<file path="config.mk">
export PLATFORM = ihp-sg13g2
export DESIGN_NAME = rv_fetch
export DESIGN_NICKNAME = d
export VERILOG_FILES = /design/src/rtl/rv_fetch.sv
export SDC_FILE = /design/constraint.sdc
export NUM_CORES = 1
export LEC_CHECK = 0
export ABC_AREA = 1
export ABC_CLOCK_PERIOD_IN_PS = 3700
export BUFFER_PORTS_ARGS = -buffer_cell sg13g2_buf_2
export CAP_MARGIN = 20
export CELL_PAD_IN_SITES_DETAIL_PLACEMENT = 0
export CELL_PAD_IN_SITES_GLOBAL_PLACEMENT = 1
export CORE_UTILIZATION = 42
export DETAILED_ROUTE_END_ITERATION = 6
export GPL_ROUTABILITY_DRIVEN = 0
export GPL_TIMING_DRIVEN = 0
export HOLD_SLACK_MARGIN = 0.02
export PLACE_DENSITY_LB_ADDON = 0.1
export SLEW_MARGIN = 20
export SYNTH_ARGS = -nofsm -noshare
export SYNTH_HDL_FRONTEND = slang
export SYNTH_SLANG_ARGS = --single-unit
</file>
<file path="constraint.sdc">
create_clock -name clk -period 3.7 [get_ports clk]
set_clock_uncertainty 0.05 [all_clocks]
set_input_delay 0.37 -clock clk [delete_from_list [all_inputs] [get_ports clk]]
set_output_delay 0.37 -clock clk [all_outputs]
set_load 0.01 [all_outputs]
</file>
<file path="src/rtl/rv_fetch.sv">
// rv_fetch: instruction-fetch stage of the pipelined RV32I core.
// Holds the PC, issues one outstanding request at a time to instruction memory and
// drives the IF/ID register consumed by decode. A bubble is presented as IR = 32'h0.
//
// Ports
//   clk          pipeline clock, all state on posedge
//   rst          asynchronous active-high reset
//   imem_req     fetch request valid
//   imem_addr    fetch address (word aligned, always pc_q)
//   imem_gnt     memory accepts the request this cycle
//   imem_rvalid  read data valid
//   imem_rdata   instruction word
//   id_stall     decode cannot take a new IF/ID value
//   ex_redirect  taken branch/jump from EX: flush and refetch
//   ex_target    redirect target PC
//   if_id_ir     IF/ID instruction register
//   if_id_pc     IF/ID PC of if_id_ir
module rv_fetch #(
   parameter logic [31:0] RESET_PC = 32'h0000_0000
) (
   input  logic        clk,
   input  logic        rst,
   output logic        imem_req,
   output logic [31:0] imem_addr,
   input  logic        imem_gnt,
   input  logic        imem_rvalid,
   input  logic [31:0] imem_rdata,
   input  logic        id_stall,
   input  logic        ex_redirect,
   input  logic [31:0] ex_target,
   output logic [31:0] if_id_ir,
   output logic [31:0] if_id_pc
);

   typedef enum logic [1:0] {
      StFetch,
      StWait,
      StHold,
      StDrop
   } state_e;

   state_e      state_q, state_d;
   logic [31:0] pc_q, pc_d;
   logic [31:0] hold_q, hold_d;
   logic [31:0] ir_q, ir_d;
   logic [31:0] ipc_q, ipc_d;
   logic [31:0] pc_inc;
   logic [31:0] target_aligned;

   assign pc_inc         = pc_q + 32'd4;
   assign target_aligned = ex_target & 32'hFFFF_FFFC;

   // Request is masked during reset and on a redirect so no handshake targets a dead PC.
   assign imem_req  = (state_q == StFetch) && !ex_redirect && !rst;
   assign imem_addr = pc_q;
   assign if_id_ir  = ir_q;
   assign if_id_pc  = ipc_q;

   always_comb begin
      state_d = state_q;
      pc_d    = pc_q;
      hold_d  = hold_q;
      ipc_d   = ipc_q;
      // No new instruction: hold under stall, otherwise insert a bubble.
      ir_d    = id_stall ? ir_q : 32'h0;

      if (ex_redirect) begin
         pc_d = target_aligned;
         ir_d = 32'h0;
         unique case (state_q)
            StFetch: state_d = StFetch;
            StHold:  state_d = StFetch;
            StWait:  state_d = imem_rvalid ? StFetch : StDrop;
            StDrop:  state_d = imem_rvalid ? StFetch : StDrop;
            default: state_d = StFetch;
         endcase
      end else begin
         unique case (state_q)
            StFetch: begin
               if (imem_gnt) begin
                  state_d = StWait;
               end
            end
            StWait: begin
               if (imem_rvalid) begin
                  if (!id_stall) begin
                     ir_d    = imem_rdata;
                     ipc_d   = pc_q;
                     pc_d    = pc_inc;
                     state_d = StFetch;
                  end else begin
                     hold_d  = imem_rdata;
                     state_d = StHold;
                  end
               end
            end
            StHold: begin
               if (!id_stall) begin
                  ir_d    = hold_q;
                  ipc_d   = pc_q;
                  pc_d    = pc_inc;
                  state_d = StFetch;
               end
            end
            StDrop: begin
               // Stale response from before a redirect; never reaches IF/ID.
               if (imem_rvalid) begin
                  state_d = StFetch;
               end
            end
            default: state_d = StFetch;
         endcase
      end
   end

   always_ff @(posedge clk or posedge rst) begin
      if (rst) begin
         state_q <= StFetch;
         pc_q    <= RESET_PC;
         hold_q  <= 32'h0;
         ir_q    <= 32'h0;
         ipc_q   <= 32'h0;
      end else begin
         state_q <= state_d;
         pc_q    <= pc_d;
         hold_q  <= hold_d;
         ir_q    <= ir_d;
         ipc_q   <= ipc_d;
      end
   end

endmodule
</file>
# Word-level counts from Yosys, hierarchy flattened
# Cells that the tools add are included.
[totals]
regBits = 130
output_inout_bits = 97
[op_classes]
n_addsub = 1
n_eq_ne = 8
muxes = 22
n_bitwise = 1
n_reduce_logical = 13
[ops]
columns = ["op", "count"]
rows = [
  ["$mux W32", 10],
  ["$pmux W32 S2", 3],
  ["$add A32 B3 Y32 const B", 1],
  ["$mux W2", 7],
  ["$ne A3 B3 Y1 const B", 4],
  ["$pmux W2 S4", 1],
  ["$reduce_and A4 Y1", 2],
  ["$eq A2 B2 Y1 const B", 2],
  ["$pmux W2 S2", 1],
  ["$reduce_or A2 Y1", 2],
  ["$reduce_and A3 Y1", 1],
  ["$reduce_bool A3 Y1", 1],
  ["$eq A2 B1 Y1 const B", 1],
  ["$logic_and A1 B1 Y1", 2],
  ["$logic_not A1 Y1", 2],
  ["$logic_not A2 Y1", 1],
  ["$ne A2 B2 Y1 const B", 1],
  ["$reduce_and A2 Y1", 1],
  ["$reduce_bool A2 Y1", 1],
  ["$not A1 Y1", 1],
]

# Longest topological paths before layout
# Gate-level depths: netlist (run 1).
[logic_depth]
depth_word = 5
ltp_mapped = 14
depth_no_buf = 12

# Worst setup path after synthesis (run 1)
# Ideal clock, no wire load.
[synth_path]
path_type = "register to register"
from = "reg pc_q[3] (netlist: imem_addr[3])"
to = "reg pc_q[31] (netlist: imem_addr[31])"
setup_time_ns = 0.119
arrival_time_ns = 1.928
t_required_ns = 3.531
path_slack_ns = 1.604
stages_incl_launch_ff = 15
period_less_slack_ns = 2.096
cell_sequence = "dfrbpq_1 nand3_1 buf_4 nor3_2 nand4_1 nor3_2 nand4_1 buf_4 nor3_2 nand4_1 nor3_2 nand3_1 nand2b_2 nand3_1 nand2_1"
[synth_via]
elab_chain_len = 5
[synth_rtl]
columns = ["element", "line_no", "text"]
rows = [
  ["start, declared", "43", "logic [31:0] pc_q, pc_d;"],
  ["start signal, assigned", "125", "pc_q <= pc_d;"],
  ["$add A32 B3 Y32 (*)", "50", "assign pc_inc = pc_q + 32'd4;"],
  ["$mux W32 (*)", "86, 98", ""],
  ["$mux W32", "85", "if (imem_rvalid) begin"],
  ["$pmux W32 S2 (*)", "78", "unique case (state_q)"],
  ["$mux W32 (*)", "67", "if (ex_redirect) begin"],
]
# Mark *: on every way between the ends. The rest lies on a longest branch, timed or not. The select of a mux whose other input is x is not followed.
# A chain may end at the register's enable or synchronous reset.

# Final worst setup path (run 1)
[layout_path]
from = "reg pc_q[2] (netlist: imem_addr[2])"
to = "reg pc_q[29] (netlist: imem_addr[29])"
# Same word-level chain as after synthesis.

==> results by group, run 1 <==
STA
  – Final Hold Fails: 0
  – Final setup vio count: 0
  – Pins over their fanout limit: 1
  – Worst hold slack: 0.131 ns
  – RSZ-0062 raised after global routing: false
  – Post-route clock period utilization: 74.1%
  – Period minus WS final: 2.74 ns
  – Slew HR: 88.8%
  – Max frequency: 365 MHz
  – Setup TNS Final: 0 ns
  – Slew Limit Fails: 0
  – Worst slew pin tran: 0.282 ns

Routing
  – Final WL: 25800 um
  – Routed Antenna Nets: 0
  – DRT iter0 DRCs: 254
  – Metal4 WL: 525 um
  – DRC: 0
  – Metal3 wire len: 11400 um
  – DRT Pass-1 Iters: 4
  – Routed WL per cell: 30.9 um
  – Routed vias/inst: 6.04
  – Wl on Metal2: 13800 um
  – DR vias: 5049

Logic synthesis
  – Main combinational cell family by area after synthesis: compound AO/OA/AOI/OAI gates
  – Post-synthesis xor/xnor area fraction: 0.832%
  – Post-synthesis cell type count: 29
  – Simple-gate share of the synthesized area: 11.9%
  – Mux cell area share after synthesis: 7.99%
  – Compound-Gate Fraction of Synth Area: 15.1%
  – Sequential area share after synthesis: 59.0%
  – Yosys top cell by area: dfrbpq_1
  – Mapped Area: 10500 um2
  – Post-synthesis register bit count: 126
  – Syn Area/Cell: 18.3 um2
  – Mapped Cells: 571
  – Area share of the largest cell type after synthesis: 59.0%
  – Synth area leaders: dfrbpq_1 (59%), mux2_1 (7.8%), a21oi_1 (7.5%)
  – YS warnings: 1
  – Ys flop type: dfrbpq_1

GRT
  – All-Layer GR Usage: 9.31%
  – Pin count of the biggest net entering global routing: 17
  – GRT overflow: 0
  – Vias in the first global route: 5373
  – First-pass GRT wire length: 38800 um
  – Initial antenna violation count: 0

Clock network
  – Post CTS Setup Buffer Count: 0
  – CTS tree: built
  – Num CTS Buffers: 49
  – Clock Sinks: 126
  – # H-tree levels: 5
  – Reg clk slew, reported paths: 0.02 ns
  – Worst-Skew Late Latency: 0.37 ns
  – Resized cells post-CTS: 0
  – CTS root buf: buf_8
  – Clock Tree Buf Depth: 3
  – Hold buffers post-CTS: 0

Cells and area
  – Commonest cells after routing, fill and taps aside: buf_2 (158), dfrbpq_1 (126), buf_1 (93)
  – Final Cell Area: 13800 um2
  – Share of post-route cells with drive strength above 1: 26.3%
  – Non-filler cells, final: 836
  – Commonest non-fill, non-tap cell in the layout: buf_2
  – Layout area overhead: 32.0%
  – Layout Nets: 906
  – Number of diodes: 0

Job
  – Max cap viols: 0

Hold path
  – Hold crit path type: in -> reg
  – Hold path start: imem_rdata[19]

Floorplanning
  – Area of the core: 24400 um2
  – Initial core utilization: 42.9%
  – Die area: 37200 um2
  – Chip Height: 193 um
  – Top-level I/O count: 167
  – TAP cells: 0
  – Num rows: 41
  – Die Wd: 193 um

Place
  – Placed instance count: 785
  – DP HPWL: 19600 um
  – PortBufs: 158
  – Area after DPL: 12300 um2

Critical path
  – CP Capture Type: flop
  – R2R Path Start: imem_addr[2]
  – Crit path launch: imem_addr[2]
  – Worst Path Arrival: 2.94 ns
  – Critical path class: reg -> reg
  – CP max FO: 7
  – Critical path startpoint category: flop
  – CP required: 3.90 ns

Run status
  – Violated checks: max-fanout violations
  – Status: finished with violations

Pwr
  – PD cells: 377 nW/um2
  – Peak supply drop: 3790 uV
  – Leakage: 759 nW
  – Total power: 0.00522 W
==> stage by stage <==
stage          worst slack (ns)  util [%]
2_1_floorplan             0.917         -
5_1_grt                   0.683      56.7
3_5_place_dp               1.00      50.4
6_report                  0.957      56.7
3_3_place_gp            -0.0241      48.9
4_1_cts                   0.984      56.7
==> cells in the mapped netlist (5+ instances only) <==
master    instances
dfrbpq_1        126
a21oi_1          87
nand2_1          69
o21ai_1          54
mux2_1           45
buf_1            40
nor2_1           30
inv_1            29
a22oi_1          25
nand3_1          25
nand2b_1          5
nand3b_1          5
==> worst max-delay path, cell delays in order, from the launching register on <==
cell      delay [ns]
dfrbpq_1        0.25
nand3_1         0.11
buf_4           0.11
nor3_2          0.16
nand4_1         0.25
nor3_2          0.22
nand4_1         0.26
buf_4           0.16
nor3_2          0.13
nand4_1         0.28
nor3_2          0.29
nand3_1         0.16
nand2_1         0.07
nand3_1         0.08
nand2_1         0.04
==> cell type report <==
type	instances	area, um2
inverters	29	158
plain buffers	45	381
tie cells	4	29.0
repair buffers	211	1820
flip-flops and latches	126	6170
clock inverters	2	10.9
multi-input cells	370	3750
fillers	1346	10600
clock buffers	49	1500
==> cells by family after synthesis <==
logic type	after synthesis
AOI/OAI and AO/OA	168
and+or+nand+nor	150
DFF	126
buffers and inverters	74
muxes	46
xor gates and xnor gates	6
other	1
==> sequential cells by signal, indices dropped and copies added, names as in the netlist <==
| name | flops |
|---|---|
| hold_q | 32 |
| state_q | 2 |
| if_id_pc | 30 |
| if_id_ir | 32 |
| imem_addr | 30 |
==> layer usage <==
layer   share of wire [%]  global-route usage (%)
Metal2                 54                    23.6
Metal3                 44                    14.6
Metal5              0.074                       0
Metal4                2.0                       0
==> worst paths after layout <==
path | endpoint | slack (ns) | cells after the start
setup / recovery | imem_addr[29] | 0.96 | 14
hold / removal | if_id_ir[19] | 0.13 | 3
setup reg to reg | imem_addr[29] | 0.96 | 14
hold reg to reg | if_id_pc[24] | 0.25 | 2
max in group asynchronous | if_id_ir[13] | 2.59 | 5
min in group asynchronous | imem_addr[29] | 0.42 | 3
==> report_power, final <==
group / internal, W / switching [W] / total (W)
combinational: 0.000402 / 0.000417 / 0.000819
clock: 0.00128 / 0.000521 / 0.00180
sequential: 0.00242 / 0.000175 / 0.00259
Note: power is estimated with default switching activity, not from simulation.
==> run 2: changes to the inputs <==
--- a/config.mk
+++ b/config.mk
@@ -5,13 +5,13 @@
 export SDC_FILE = /design/constraint.sdc
 export NUM_CORES = 1
 export LEC_CHECK = 0
-export ABC_AREA = 1
-export ABC_CLOCK_PERIOD_IN_PS = 3700
+export ABC_AREA = 0
+export ABC_CLOCK_PERIOD_IN_PS = 2200
 export BUFFER_PORTS_ARGS = -buffer_cell sg13g2_buf_2
 export CAP_MARGIN = 20
 export CELL_PAD_IN_SITES_DETAIL_PLACEMENT = 0
 export CELL_PAD_IN_SITES_GLOBAL_PLACEMENT = 1
-export CORE_UTILIZATION = 42
+export CORE_UTILIZATION = 39
 export DETAILED_ROUTE_END_ITERATION = 6
 export GPL_ROUTABILITY_DRIVEN = 0
 export GPL_TIMING_DRIVEN = 0
==> constraint.sdc (replaced) <==
create_clock -name clk -period 2.2 [get_ports clk]
set_clock_uncertainty 0.05 [all_clocks]
set_input_delay 0.22 -clock clk [delete_from_list [all_inputs] [get_ports clk]]
set_output_delay 0.22 -clock clk [all_outputs]
set_load 0.01 [all_outputs]
==> results by group, run 2 <==
Logic synthesis
  – Yosys top cell by area: dfrbpq_1
  – Post-synthesis register bit count: 126
  – Post-synthesis cell type count: 31
  – Ys flop type: dfrbpq_1
  – Mapped Cells: 513
  – Area share of the largest cell type after synthesis: 58.1%
  – Syn Area/Cell: 20.7 um2
  – Commonest cells post-synth: dfrbpq_1 (126), mux2_1 (62), nand2_1 (38), nor3_1 (37), nor2b_1 (35)
  – Count leader, synth: dfrbpq_1
  – Synth area leaders: dfrbpq_1 (58%), mux2_1 (11%), a221oi_1 (4.4%)
  – Mapped Area: 10600 um2
  – Sequential area share after synthesis: 58.1%
  – YS warnings: 1

GRT
  – All-Layer GR Usage: 8.74%
  – Pin count of the biggest net entering global routing: 17
  – GRT overflow: 0
  – First-pass GRT wire length: 39500 um
  – Vias in the first global route: 5519
  – Initial antenna violation count: 0

Clock network
  – Resized cells post-CTS: 0
  – CTS tree: built
  – CTS root buf: buf_8
  – Reg clk slew, reported paths: 0.02 ns
  – Clock Tree Buf Depth: 3
  – Worst-Skew Late Latency: 0.38 ns
  – # H-tree levels: 5
  – Clock Sinks: 126
  – Num CTS Buffers: 49

Pwr
  – PD cells: 540 nW/um2
  – Peak supply drop: 5650 uV
  – Leakage: 862 nW

Routing
  – DRT Pass-1 Iters: 4
  – DR vias: 4954
  – Wl on Metal2: 13400 um
  – Final WL: 26000 um
  – DRC: 0
  – Routed vias/inst: 5.86
  – Routed WL per cell: 30.8 um
  – Metal4 WL: 336 um
  – Routed Antenna Nets: 0
  – DRT iter0 DRCs: 263
  – Metal3 wire len: 12200 um

Critical path
  – RR Endpoint: imem_addr[21]
  – R2R Path Start: imem_addr[10]
  – Reg2reg setup slack: 0.31 ns
  – R2R cell count: 7
  – Worst Path Arrival: 2.07 ns
  – CP Capture Type: flop
  – CP max FO: 8
  – Critical path startpoint category: flop
  – Critical path class: reg -> reg
  – CP required: 2.39 ns

Hold path
  – Hold crit path type: in -> reg
  – Hold EP: imem_addr[31]
  – Hold path start: ex_redirect
  – Worst hold path depth: 4

STA
  – RSZ-0062 raised after global routing: false
  – Final Hold Fails: 0
  – Slew Limit Fails: 0
  – Final setup vio count: 0
  – Max frequency: 529 MHz
  – Post-route clock period utilization: 85.9%
  – Period minus WS final: 1.89 ns
  – Slew HR: 82.3%
  – Worst slew pin tran: 0.444 ns
  – Pins over their fanout limit: 1
  – Setup ws final: 0.311 ns

Run status
  – Violated checks: max-fanout violations
  – Status: finished with violations

Place
  – Place WS: 0.296 ns
  – DP HPWL: 19600 um
  – PortBufs: 158

Floorplanning
  – Die area: 40000 um2
  – Chip Height: 200 um
  – Top-level I/O count: 167
  – Initial core utilization: 39.7%
  – Area of the core: 26800 um2
  – Num rows: 43
  – TAP cells: 0
  – Die Wd: 200 um

Cells and area
  – Commonest non-fill, non-tap cell in the layout: buf_2
  – Fill cells: 1408
  – Core Util, Final: 56.2%
  – Layout area overhead: 41.6%
  – Layout Nets: 915
  – Share of post-route cells with drive strength above 1: 26.9%
  – Number of diodes: 0
  – Commonest cells after routing, fill and taps aside: buf_2 (165), dfrbpq_1 (126), buf_1 (90)

Job
  – Max cap viols: 0
run 2: cell count changes after synthesis, sizes merged, moves of 16 or more:
cell,before,now
nor2,31,5
inv,29,7
a22oi,25,1
nor3,6,37
nand2,70,38
a21oi,87,3
mux2,46,63
o21ai,54,30
a221oi,1,32
nor2b,1,35
xor2,2,18
run 2: power by group:
group          switching [W]  total (W)  internal, W
Sequential          0.000211    0.00407      0.00386
Clock               0.000862    0.00302      0.00215
Combinational       0.000441    0.00105     0.000606
run 2: cell families after synthesis:
| family | synth area share (%) |
|---|---|
| AOI/OAI and AO/OA | 7.53 |
| xor gates and xnor gates | 3.96 |
| buffers and inverters | 5.21 |
| DFF | 58.1 |
| muxes | 10.8 |
| other | 0.0683 |
| and+or+nand+nor | 14.4 |
run 2: what timing repair did:
action,CTS,global route
setup buffers,0,0
endpoints found under the hold margin,66,1
hold buffers,63,1
run 2: metal layers:
layer,up-vias,part of all wire [%],GRT usage (%)
Metal5,-,0.10,0
Metal4,2,1.3,0
Metal3,57,47,14.9
Metal2,2285,52,20.6
Metal1,2610,-,-
run 2: critical path, cell delays in order (launching register included):
cell	delay (ns)
dfrbpq_1	0.25
nand4_1	0.23
nor4_2	0.44
buf_8	0.18
buf_1	0.19
nand4_1	0.19
xor2_1	0.14
o21ai_1	0.08
run 2: layout make-up:
class | instances | area (um2) | area share [%]
buffer | 52 | 515 | 3.42
clock buffer | 49 | 1500 | 9.99
clock inverter | 2 | 10.9 | 0.0723
inverter | 7 | 39.9 | 0.265
multi-input combinational | 327 | 3890 | 25.9
sequential | 126 | 6170 | 41.0
tie | 4 | 29.0 | 0.193
timing repair buffer | 278 | 2880 | 19.2
run 2: through the flow:
| step | setup TNS [ns] | area [um2] | cells | power, W | hold WS, ns |
|---|---|---|---|---|---|
| after floorplan | 0 | 10700 | 516 | 0.00458 | 0.250 |
| after global placement | -0.0556 | 12100 | 674 | 0.00502 | 0.244 |
| after detailed placement | 0 | 12500 | 730 | 0.00507 | 0.248 |
| after CTS | 0 | 15000 | 844 | 0.00817 | 0.0298 |
| after global routing | 0 | 15100 | 845 | 0.00842 | 0.200 |
| final | 0 | 15100 | 845 | 0.00813 | 0.185 |
run 2: worst max-delay path by stage:
stage / startpoint / endpoint / slack [ns] / cells after the start
after global placement: rst / imem_req / -0.06 / 4
after CTS: state_q[0] / if_id_pc[29] / 0.28 / 9
final: imem_addr[10] / imem_addr[21] / 0.31 / 7
after global routing: state_q[0] / if_id_pc[29] / 0.07 / 9
after floorplan: rst / imem_req / 0.53 / 2
after detailed placement: state_q[0] / if_id_pc[29] / 0.30 / 9
==> run 3: changes to the inputs <==
--- a/config.mk
+++ b/config.mk
@@ -6,12 +6,11 @@
 export NUM_CORES = 1
 export LEC_CHECK = 0
 export ABC_AREA = 0
-export ABC_CLOCK_PERIOD_IN_PS = 2200
 export BUFFER_PORTS_ARGS = -buffer_cell sg13g2_buf_2
 export CAP_MARGIN = 20
 export CELL_PAD_IN_SITES_DETAIL_PLACEMENT = 0
 export CELL_PAD_IN_SITES_GLOBAL_PLACEMENT = 1
-export CORE_UTILIZATION = 39
+export CORE_UTILIZATION = 47
 export DETAILED_ROUTE_END_ITERATION = 6
 export GPL_ROUTABILITY_DRIVEN = 0
 export GPL_TIMING_DRIVEN = 0
==> constraint.sdc (replaced) <==
create_clock -name clk -period 2.3 [get_ports clk]
set_clock_uncertainty 0.05 [all_clocks]
set_input_delay 0.23 -clock clk [delete_from_list [all_inputs] [get_ports clk]]
set_output_delay 0.23 -clock clk [all_outputs]
set_load 0.01 [all_outputs]
==> results by group, run 3 (synthesized netlist as in run 2, its figures left out) <==
Clock network
  – Clock Sinks: 126
  – CTS root buf: buf_8
  – Hold buffers post-CTS: 59
  – Worst-Skew Late Latency: 0.37 ns
  – Resized cells post-CTS: 0
  – Reg clk slew, reported paths: 0.02 ns
  – # H-tree levels: 5
  – Clock Tree Buf Depth: 3
  – CTS tree: built
  – Post CTS Setup Buffer Count: 0
  – Num CTS Buffers: 49

Cells and area
  – Fill cells: 1002
  – Commonest cells after routing, fill and taps aside: buf_2 (165), dfrbpq_1 (126), buf_1 (90)
  – Share of post-route cells with drive strength above 1: 27.0%
  – Layout Nets: 912
  – Commonest non-fill, non-tap cell in the layout: buf_2
  – Layout area overhead: 41.2%
  – Non-filler cells, final: 842
  – Number of diodes: 0

Pwr
  – Switch share: 18.7%
  – Peak supply drop: 6780 uV
  – PD cells: 519 nW/um2
  – Clk pwr share: 37.2%
  – NetSw: 0.00146 W
  – Combinational share of power: 12.8%
  – Internal power: 0.00633 W
  – Reg power frac: 50.0%
  – Leakage: 579 nW

Critical path
  – Top delay family on crit path: simple AND/OR/NAND/NOR gates
  – CP peak stage delay: 0.41 ns
  – CP bufs+invs: 2
  – CP max FO: 8
  – Crit path max-delay cell type: nor4_2
  – Critical path startpoint category: flop
  – CP required: 2.49 ns
  – Worst Path Arrival: 2.01 ns
  – Critical path's most frequent cell: nand4_1
  – Critical path class: reg -> reg
  – Critical path, cell by cell: nand4_1, nor4_2, buf_8, buf_1, nand4_1, xor2_1, o21ai_1
  – CP Capture Type: flop

Routing
  – Routed WL per cell: 29.6 um
  – Final WL: 24900 um
  – DR vias: 4979
  – Routed vias/inst: 5.91
  – DRC: 0
  – DRT Pass-1 Iters: 4
  – DRT iter0 DRCs: 198
  – Routed Antenna Nets: 0

GRT
  – All-Layer GR Usage: 9.86%
  – GRT overflow: 0
  – Vias in the first global route: 5496
  – Initial antenna violation count: 0
  – First-pass GRT wire length: 38600 um
  – Pin count of the biggest net entering global routing: 17

STA
  – Period minus WS final: 1.82 ns
  – Setup TNS Final: 0 ns
  – Slew Limit Fails: 0
  – Max frequency: 548 MHz
  – Final setup vio count: 0
  – Worst slew pin tran: 0.400 ns
  – Slew HR: 84.0%
  – RSZ-0062 raised after global routing: false
  – Post-route clock period utilization: 79.3%
  – Setup ws final: 0.476 ns
  – Final Hold Fails: 0
  – Pins over their fanout limit: 1

Job
  – Max cap viols: 0

Floorplanning
  – Num rows: 39
  – Die Wd: 185 um
  – Chip Height: 185 um
  – TAP cells: 0
  – Top-level I/O count: 167
  – Area of the core: 22100 um2
  – Die area: 34400 um2
  – Initial core utilization: 48.1%

Place
  – Place WS: 0.473 ns
  – DP HPWL: 18300 um
  – PortBufs: 158
  – Placed instance count: 730

Hold path
  – Hold crit path type: in -> reg

Run status
  – Status: finished with violations
  – Violated checks: max-fanout violations
## run 3: area by class of cell
type                    count  area, um2  share of cell area [%]
flip-flops and latches    126       6170                    41.1
repair buffers            275       2840                    18.9
clock buffers              49       1500                    10.0
plain buffers              52        515                    3.43
tie cells                   4       29.0                   0.194
multi-input cells         327       3890                    26.0
inverters                   7       39.9                   0.266
clock inverters             2       10.9                  0.0726
## run 3: path summary, 6_finish.rpt
check / from / end / slack (ns) / depth (start not counted)
max in group asynchronous: rst / if_id_pc[24] / 1.34 / 6
setup / recovery: imem_addr[10] / imem_addr[26] / 0.48 / 7
hold / removal: imem_rdata[25] / hold_q[25] / 0.04 / 2
setup reg to reg: imem_addr[10] / imem_addr[26] / 0.48 / 7
min in group asynchronous: rst / state_q[0] / 0.21 / 3
hold reg to reg: if_id_ir[7] / if_id_ir[7] / 0.25 / 2
## run 3: routing by layer
metal | global-route usage, % | up-vias | routed length [um]
Metal1 | - | 2594 | -
Metal2 | 23.6 | 2304 | 12800
Metal3 | 16.5 | 79 | 11800
Metal4 | 0.0524 | 2 | 348
Metal5 | 0 | - | 3
## run 3: power by group through the flow
| stage | sequential (W) | combinational (W) | clock (W) |
|---|---|---|---|
| finish | 0.00389 | 0.000996 | 0.00290 |
| global route | 0.00394 | 0.00108 | 0.00303 |
| CTS | 0.00389 | 0.00101 | 0.00291 |
| detailed placement | 0.00390 | 0.000940 | 0 |
| global placement | 0.00390 | 0.000899 | 0 |
| floorplan | 0.00393 | 0.000452 | 0 |
## run 3: per-stage QoR
step	instance area [um2]	utilization, %	power (W)	hold slack (ns)
2_1_floorplan	10700	-	0.00438	0.250
3_3_place_gp	12100	54.7	0.00480	0.244
3_5_place_dp	12500	56.6	0.00485	0.247
4_1_cts	15000	67.8	0.00781	0.0200
5_1_grt	15000	67.9	0.00805	0.0217
6_report	15000	67.9	0.00778	0.0352
